$ cat config.mk
export PLATFORM = ihp-sg13g2
export DESIGN_NAME = cci_test_csr_mgr
export DESIGN_NICKNAME = d
export VERILOG_FILES = /design/src/rtl/cci_test_csr_mgr.sv
export SDC_FILE = /design/constraint.sdc
export NUM_CORES = 2
export LEC_CHECK = 0
export BUFFER_PORTS_ARGS = -buffer_cell sg13g2_buf_2
export CAP_MARGIN = 20
export CORE_ASPECT_RATIO = 0.7
export CORE_UTILIZATION = 30
export DETAILED_ROUTE_END_ITERATION = 12
export GPL_TIMING_DRIVEN = 0
export PLACE_DENSITY = 0.49
export SYNTH_ARGS = -nofsm -noshare
export SYNTH_HDL_FRONTEND = slang
export SYNTH_SLANG_ARGS = --single-unit
export TNS_END_PERCENT = 1
$ cat constraint.sdc
create_clock -name clk -period 4.6 [get_ports clk]
set_input_delay 0.92 -clock clk [delete_from_list [all_inputs] [get_ports clk]]
set_output_delay 0.92 -clock clk [all_outputs]
set_load 0.03 [all_outputs]
$ cat src/rtl/cci_test_csr_mgr.sv
// MMIO CSR window for CCI test AFUs: decodes local CSRs, keeps event counters and
// merges local read responses with AFU responses. Optional macro: CCI_TEST_CSR_SATURATE_EN.
module cci_test_csr_mgr #(
    parameter int           NUM_TEST_CSRS        = 16,
    parameter int           NUM_VC               = 3,
    parameter int           CTR_WIDTH            = 48,
    parameter int           RSP_FIFO_DEPTH       = 4,
    parameter logic [127:0] AFU_ID               = 128'h0,
    parameter int           NEXT_DFH_BYTE_OFFSET = 0,
    parameter int           CLOCK_FREQ_MHZ       = 400
) (
    input  logic                        clk,
    input  logic                        reset_n,
    input  logic                        mmio_req_valid,
    input  logic                        mmio_req_is_rd,
    input  logic [15:0]                 mmio_req_addr,
    input  logic [8:0]                  mmio_req_tid,
    input  logic [63:0]                 mmio_req_data,
    input  logic                        afu_rsp_valid,
    input  logic [8:0]                  afu_rsp_tid,
    input  logic [63:0]                 afu_rsp_data,
    output logic                        rsp_valid,
    output logic [8:0]                  rsp_tid,
    output logic [63:0]                 rsp_data,
    input  logic                        ev_rd_valid,
    input  logic [2:0]                  ev_rd_vc,
    input  logic                        ev_rd_hit,
    input  logic                        ev_wr_valid,
    input  logic [2:0]                  ev_wr_vc,
    input  logic                        ev_wr_hit,
    input  logic [1:0]                  ev_wr_cl_num,
    input  logic                        c0_alm_full,
    input  logic                        c1_alm_full,
    output logic [NUM_TEST_CSRS-1:0]    csr_wr_en,
    output logic [63:0]                 csr_wr_data,
    input  logic [64*NUM_TEST_CSRS-1:0] csr_rd_data,
    output logic                        rsp_ovf
);
    localparam int AW = $clog2(RSP_FIFO_DEPTH);

    logic        s1_valid_q, s1_is_rd_q;
    logic [15:0] s1_addr_q;
    logic [8:0]  s1_tid_q;
    logic [63:0] s1_data_q;
    logic        s2_valid_q;
    logic [8:0]  s2_tid_q;
    logic [63:0] s2_data_q;
    logic        afu_valid_q;
    logic [8:0]  afu_tid_q;
    logic [63:0] afu_data_q;
    logic        freeze_q, ovf_q;
    logic [NUM_TEST_CSRS-1:0] wr_en_q;
    logic [63:0] wr_data_q;

    logic        ev_rd_valid_q, ev_rd_hit_q, ev_wr_valid_q, ev_wr_hit_q;
    logic [2:0]  ev_rd_vc_q, ev_wr_vc_q;
    logic [1:0]  ev_wr_cl_q;
    logic [CTR_WIDTH-1:0] rd_hit_q, rd_miss_q, wr_hit_q, wr_miss_q;
    logic [CTR_WIDTH-1:0] vc_q [NUM_VC];

    logic [72:0]   mem_q [RSP_FIFO_DEPTH];
    logic [AW-1:0] wr_ptr_q, rd_ptr_q;
    logic [AW:0]   count_q;

    logic [14:0] s1_idx;
    logic        s1_local, ctrl_wr, clr;
    logic [63:0] rd_data;
    logic [NUM_TEST_CSRS-1:0] wr_dec;
    logic        fifo_empty, fifo_full, pop, push_ok, drop;
    logic [2:0]  wr_inc;
    logic [2:0]  vc_inc [NUM_VC];

    assign s1_idx   = s1_addr_q[15:1];
    assign s1_local = s1_valid_q && !s1_addr_q[0] && (s1_idx < 15'(32 + NUM_TEST_CSRS));
    assign ctrl_wr  = s1_local && !s1_is_rd_q && (s1_idx == 15'd5);
    assign clr      = ctrl_wr && s1_data_q[1];

    function automatic logic [CTR_WIDTH-1:0] ctr_add(input logic [CTR_WIDTH-1:0] a,
                                                     input logic [2:0] b);
        logic [CTR_WIDTH:0] s;
        s = {1'b0, a} + (CTR_WIDTH+1)'(b);
`ifdef CCI_TEST_CSR_SATURATE_EN
        ctr_add = s[CTR_WIDTH] ? '1 : s[CTR_WIDTH-1:0];
`else
        ctr_add = s[CTR_WIDTH-1:0];
`endif
    endfunction

    always_comb begin
        rd_data = 64'h0;
        wr_dec  = '0;
        case (s1_idx)
            15'd0:  rd_data = {4'h1, 20'h0, 24'(NEXT_DFH_BYTE_OFFSET), 16'h0};
            15'd1:  rd_data = AFU_ID[63:0];
            15'd2:  rd_data = AFU_ID[127:64];
            15'd5:  rd_data = {62'h0, freeze_q, 1'b0};
            15'd8:  rd_data = 64'(CLOCK_FREQ_MHZ);
            15'd9:  rd_data = 64'(rd_hit_q);
            15'd10: rd_data = 64'(rd_miss_q);
            15'd11: rd_data = 64'(wr_hit_q);
            15'd12: rd_data = 64'(wr_miss_q);
            15'd13: rd_data = {62'h0, c1_alm_full, c0_alm_full};
            15'd14: rd_data = {63'h0, ovf_q};
            default: ;
        endcase
        for (int v = 0; v < NUM_VC; v++)
            if (s1_idx == 15'(16 + v)) rd_data = 64'(vc_q[v]);
        for (int i = 0; i < NUM_TEST_CSRS; i++) begin
            if (s1_idx == 15'(32 + i)) begin
                rd_data   = csr_rd_data[64*i +: 64];
                wr_dec[i] = s1_local && !s1_is_rd_q;
            end
        end
    end

    // AFU responses own the output; the local FIFO only drains in their gaps
    assign fifo_empty = (count_q == '0);
    assign fifo_full  = (count_q == (AW+1)'(RSP_FIFO_DEPTH));
    assign pop        = !afu_valid_q && !fifo_empty;
    assign push_ok    = s2_valid_q && (!fifo_full || pop);
    assign drop       = s2_valid_q && fifo_full && !pop;
    assign rsp_valid  = afu_valid_q || !fifo_empty;
    assign rsp_tid    = afu_valid_q ? afu_tid_q  : mem_q[rd_ptr_q][72:64];
    assign rsp_data   = afu_valid_q ? afu_data_q : mem_q[rd_ptr_q][63:0];
    assign csr_wr_en   = wr_en_q;
    assign csr_wr_data = wr_data_q;
    assign rsp_ovf     = ovf_q;

    always_ff @(posedge clk) begin
        if (push_ok) mem_q[wr_ptr_q] <= {s2_tid_q, s2_data_q};
    end

    always_ff @(posedge clk) begin
        if (!reset_n) begin
            s1_valid_q <= 1'b0;  s1_is_rd_q <= 1'b0;  s1_addr_q <= '0;
            s1_tid_q   <= '0;    s1_data_q  <= '0;
            s2_valid_q <= 1'b0;  s2_tid_q   <= '0;    s2_data_q <= '0;
            afu_valid_q <= 1'b0; afu_tid_q  <= '0;    afu_data_q <= '0;
            wr_en_q    <= '0;    wr_data_q  <= '0;
            freeze_q   <= 1'b0;  ovf_q      <= 1'b0;
            wr_ptr_q   <= '0;    rd_ptr_q   <= '0;    count_q <= '0;
        end else begin
            s1_valid_q  <= mmio_req_valid;
            s1_is_rd_q  <= mmio_req_is_rd;
            s1_addr_q   <= mmio_req_addr;
            s1_tid_q    <= mmio_req_tid;
            s1_data_q   <= mmio_req_data;
            s2_valid_q  <= s1_local && s1_is_rd_q;
            s2_tid_q    <= s1_tid_q;
            s2_data_q   <= rd_data;
            afu_valid_q <= afu_rsp_valid;
            afu_tid_q   <= afu_rsp_tid;
            afu_data_q  <= afu_rsp_data;
            wr_en_q     <= wr_dec;
            wr_data_q   <= s1_data_q;
            if (ctrl_wr) freeze_q <= s1_data_q[0];
            if (clr)       ovf_q <= 1'b0;
            else if (drop) ovf_q <= 1'b1;
            if (push_ok) wr_ptr_q <= wr_ptr_q + AW'(1);
            if (pop)     rd_ptr_q <= rd_ptr_q + AW'(1);
            if (push_ok && !pop)      count_q <= count_q + 1'b1;
            else if (!push_ok && pop) count_q <= count_q - 1'b1;
        end
    end

    assign wr_inc = 3'd1 + {1'b0, ev_wr_cl_q};

    always_comb begin
        for (int v = 0; v < NUM_VC; v++) begin
            vc_inc[v] = 3'd0;
            if (ev_rd_valid_q && ev_rd_vc_q == 3'(v)) vc_inc[v] = 3'd1;
            if (ev_wr_valid_q && ev_wr_vc_q == 3'(v)) vc_inc[v] = vc_inc[v] + wr_inc;
        end
    end

    always_ff @(posedge clk) begin
        if (!reset_n) begin
            ev_rd_valid_q <= 1'b0; ev_rd_hit_q <= 1'b0; ev_rd_vc_q <= '0;
            ev_wr_valid_q <= 1'b0; ev_wr_hit_q <= 1'b0; ev_wr_vc_q <= '0;
            ev_wr_cl_q    <= '0;
        end else begin
            ev_rd_valid_q <= ev_rd_valid; ev_rd_hit_q <= ev_rd_hit; ev_rd_vc_q <= ev_rd_vc;
            ev_wr_valid_q <= ev_wr_valid; ev_wr_hit_q <= ev_wr_hit; ev_wr_vc_q <= ev_wr_vc;
            ev_wr_cl_q    <= ev_wr_cl_num;
        end
    end

    // Clear wins over any increment landing in the same cycle
    always_ff @(posedge clk) begin
        if (!reset_n || clr) begin
            rd_hit_q <= '0; rd_miss_q <= '0; wr_hit_q <= '0; wr_miss_q <= '0;
            for (int v = 0; v < NUM_VC; v++) vc_q[v] <= '0;
        end else if (!freeze_q) begin
            if (ev_rd_valid_q &&  ev_rd_hit_q) rd_hit_q  <= ctr_add(rd_hit_q, 3'd1);
            if (ev_rd_valid_q && !ev_rd_hit_q) rd_miss_q <= ctr_add(rd_miss_q, 3'd1);
            if (ev_wr_valid_q &&  ev_wr_hit_q) wr_hit_q  <= ctr_add(wr_hit_q, wr_inc);
            if (ev_wr_valid_q && !ev_wr_hit_q) wr_miss_q <= ctr_add(wr_miss_q, wr_inc);
            for (int v = 0; v < NUM_VC; v++) vc_q[v] <= ctr_add(vc_q[v], vc_inc[v]);
        end
    end
endmodule

==> flow_summary_export.csv <==
group,metric,value,unit
outcome,status,"complete, but fails checks",
outcome,violations,"fanout limit",
final_layout,finish.net_count,9857,
sta,fin_skew,22.9,ps
final_layout,final_cell_mix,"buf_2, dfrbpq_1, tiehi",
clock_network,cts_root_buffer,"buf_16",
logic_synthesis,synthSimpleGateAreaFrac,24.1,%
clock_network,htreeDepth,5,
final_layout,drive_above_1_share,22.8,%
power,pwr-share-seq,53.8,%
global_route,antenna_found_initial,52,
place,gp_congestion,0.643,
logic_synthesis,synthFlopType,"dfrbpq_1",
sta,fin_tns_setup,0,ps
logic_synthesis,synth_compound_area_share,6.01,%
floorplan,die-area,0.376,sq mm
worst_setup_path,start_kind,"register",
global_route,grt_pass1_wl,662000,microns
clock_network,cts_tree,"done",
global_route,grt_max_degree,17,
drt,drt_iter0_drc,7132,
power,switchingPower,3840,uW
global_route,overflow,0,
worst_setup_path,crit_required,4860,ps
sta,tightest_slew,953,ps
logic_synthesis,syn_inst,5742,
final_layout,fin_util,39.4,%
sta,period_needed,3920,ps
worst_setup_path,crit_chain,"buf_2 > nor3_1 > and3_1 > buf_4 > buf_1 > buf_4 > buf_1 > and2_1 > buf_2 > buf_4 > buf_1 > nand2_1 > and4_1 > a21oi_1",
clock_network,cts_setup_buffers,0,
drt,antenna_left,0,
global_route,first_global_vias,56159,
sta,drv_fanout,4,
sta,hold_violations,0,
worst_setup_path,cp-end-kind,"register",
power,pwr-share-comb,6.1,%
final_layout,mostFrequentLayoutCell,"buf_2",
logic_synthesis,yosysWarnings,1,
job,maxCapViolations,0,
place,dp_hpwl,473000,microns
logic_synthesis,yosysSeqAreaShare,47.5,%
sta,setup_viol,0,
logic_synthesis,synth_cell_types,38,
place,io_buffers,1358,
drt,via_count,58892,
sta,slew_violations,0,
logic_synthesis,syn_avg_cell_area,17.4,sq um
power,p_leak,13.2,uW
global_route,track_usage,17.6,%
clock_network,cts.sinks,970,
clock_network,cts_resized,0,
floorplan,die_h,518,microns
logic_synthesis,synth_xor_area_share,2.86,%
sta,period_share,85.3,%
power,vdd_drop_max,7.57,mV
floorplan,die_w,725,microns
drt,drc,0,
worst_setup_path,crit_arrival,4180,ps
power,internal_power,17700,uW
worst_setup_path,critPathMaxFanout,9,
logic_synthesis,synth_comb_area_leader,"simple AND/OR/NAND/NOR gates",
drt,avgViaCountPerCell,6.79,
worst_setup_path,crit_slowest_cell,"nand2_1",
worst_setup_path,critPathMaxStageDelay,490,ps
clock_network,clock_path_buffers,4,
clock_network,cts_hold_buf,0,
power,power_density,165,mW/mm^2
sta,fmax,255,MHz
worst_setup_path,r2r_start,"s1_addr_q[8]$_SDFF_PN0_",
floorplan,num_tap_cells,0,
worst_setup_path,path_class,"reg -> reg",
floorplan,floorplan.initialDensity,30.2,%
drt,wire_per_inst,61.8,microns
clock_network,clk_latency,450,ps
sta,rsz0062_at_grt,"no",
floorplan,ios,1360,
worst_setup_path,critical_path.startpoint,"s1_addr_q[8]$_SDFF_PN0_",
drt,wirelength,536000,microns
drt,detail_route.first_pass.iterations,7,
sta,slew_headroom,62.0,%
final_layout,fillers,20921,
logic_synthesis,synth_mux_area_share,11.1,%
power,clkPwrFrac,40.1,%
clock_network,cts_buffers,171,
logic_synthesis,synth-seq-cells,970,
floorplan,core_area,0.331,sq mm
final_layout,area_growth,30.5,%
clock_network,clk_pin_slew,20,ps
logic_synthesis,netlist_area,0.100,sq mm
floorplan,fp-row-count,127,
worst_hold_path,hold_start,"s1_data_q[11]$_SDFF_PN0_",
sta,hold_ws,255,ps
power,swShare,17.8,%
worst_hold_path,hold_class,"reg -> reg",
[path summary, 6_finish.rpt]
check | end | cells past startpoint | slack, ps
setup / recovery | s2_data_q[26]$_SDFF_PN0_ | 14 | 680
hold / removal | csr_wr_data[11]$_SDFF_PN0_ | 1 | 250
setup reg to reg | s2_data_q[26]$_SDFF_PN0_ | 14 | 680
hold reg to reg | csr_wr_data[11]$_SDFF_PN0_ | 1 | 250
[registers in the layout, indices dropped and copies added, names as in the netlist, 16 cells and up, named ones only]
signal	cells
wr_hit_q	48
s1_addr_q	16
s1_data_q	64
csr_wr_data	64
rd_hit_q	48
wr_miss_q	48
vc_q	144
csr_wr_en	16
s2_data_q	64
rd_miss_q	48
afu_data_q	64
mem_q	292
[worst max-delay path, delay by kind of cell, from the launching register on]
family	cells	cell delay, ps
buf+inv	8	1750
simple gates	5	1580
compound gates	1	210
flops	1	160
[area by class of cell]
| type | count | area (sq um) | share of cell area (%) |
|---|---|---|---|
| flip-flops and latches | 970 | 47500 | 36.4 |
| multi-input cells | 3857 | 44000 | 33.7 |
| repair buffers | 1768 | 15300 | 11.7 |
| clock buffers | 178 | 8070 | 6.18 |
| plain buffers | 816 | 7960 | 6.10 |
| tie cells | 970 | 7040 | 5.39 |
| inverters | 98 | 535 | 0.410 |
| diodes | 15 | 81.6 | 0.0625 |
[power groups by stage]
stage	clock, uW	combinational [uW]	sequential, uW
2_1_floorplan	0	406	11700
3_3_place_gp	0	1200	11700
3_5_place_dp	0	1280	11700
4_1_cts	8600	1280	11600
5_1_grt	8940	1370	11600
6_report	8620	1320	11600
[layer usage]
metal	wire length, microns	track usage, %	up-vias
Metal1	-	-	26039
Metal2	224000	36.3	28223
Metal3	244000	29.7	4060
Metal4	53800	3.80	570
Metal5	14400	1.28	-
[synthesized netlist by cell type, types with 97 or more instances]
cell type	n	area [sq um]
buf_2	250	2270
o21ai_1	118	1070
buf_1	404	2930
nor2_1	358	2600
xnor2_1	148	2150
inv_1	97	528
nand2_1	211	1530
mux2_1	458	8310
nand3_1	857	7770
and2_1	354	3210
nand4_1	240	2610
dfrbpq_1	970	47500
a22oi_1	238	2580
a21oi_1	179	1620
buf_4	119	1730
nor4_1	103	1120
[metrics by stage]
step	total power, uW	setup WS (ps)	std cells	area (sq um)
finish	21500	678	8672	131000
global placement	12900	1230	8069	119000
floorplan	12100	2390	6711	107000
global route	21900	475	8666	131000
detailed placement	12900	739	8479	122000
CTS	21400	625	8657	130000
[cells by family (layout without fill, tap and decap cells)]
logic type,Yosys count,count (layout)
AND/OR/NAND/NOR,2542,2542
flip-flops,970,970
buffers and inverters,914,2860
AO/OA/AOI/OAI,587,587
multiplexers,531,531
XOR/XNOR,197,197
other,1,985
(Power assumes the default switching activity.)
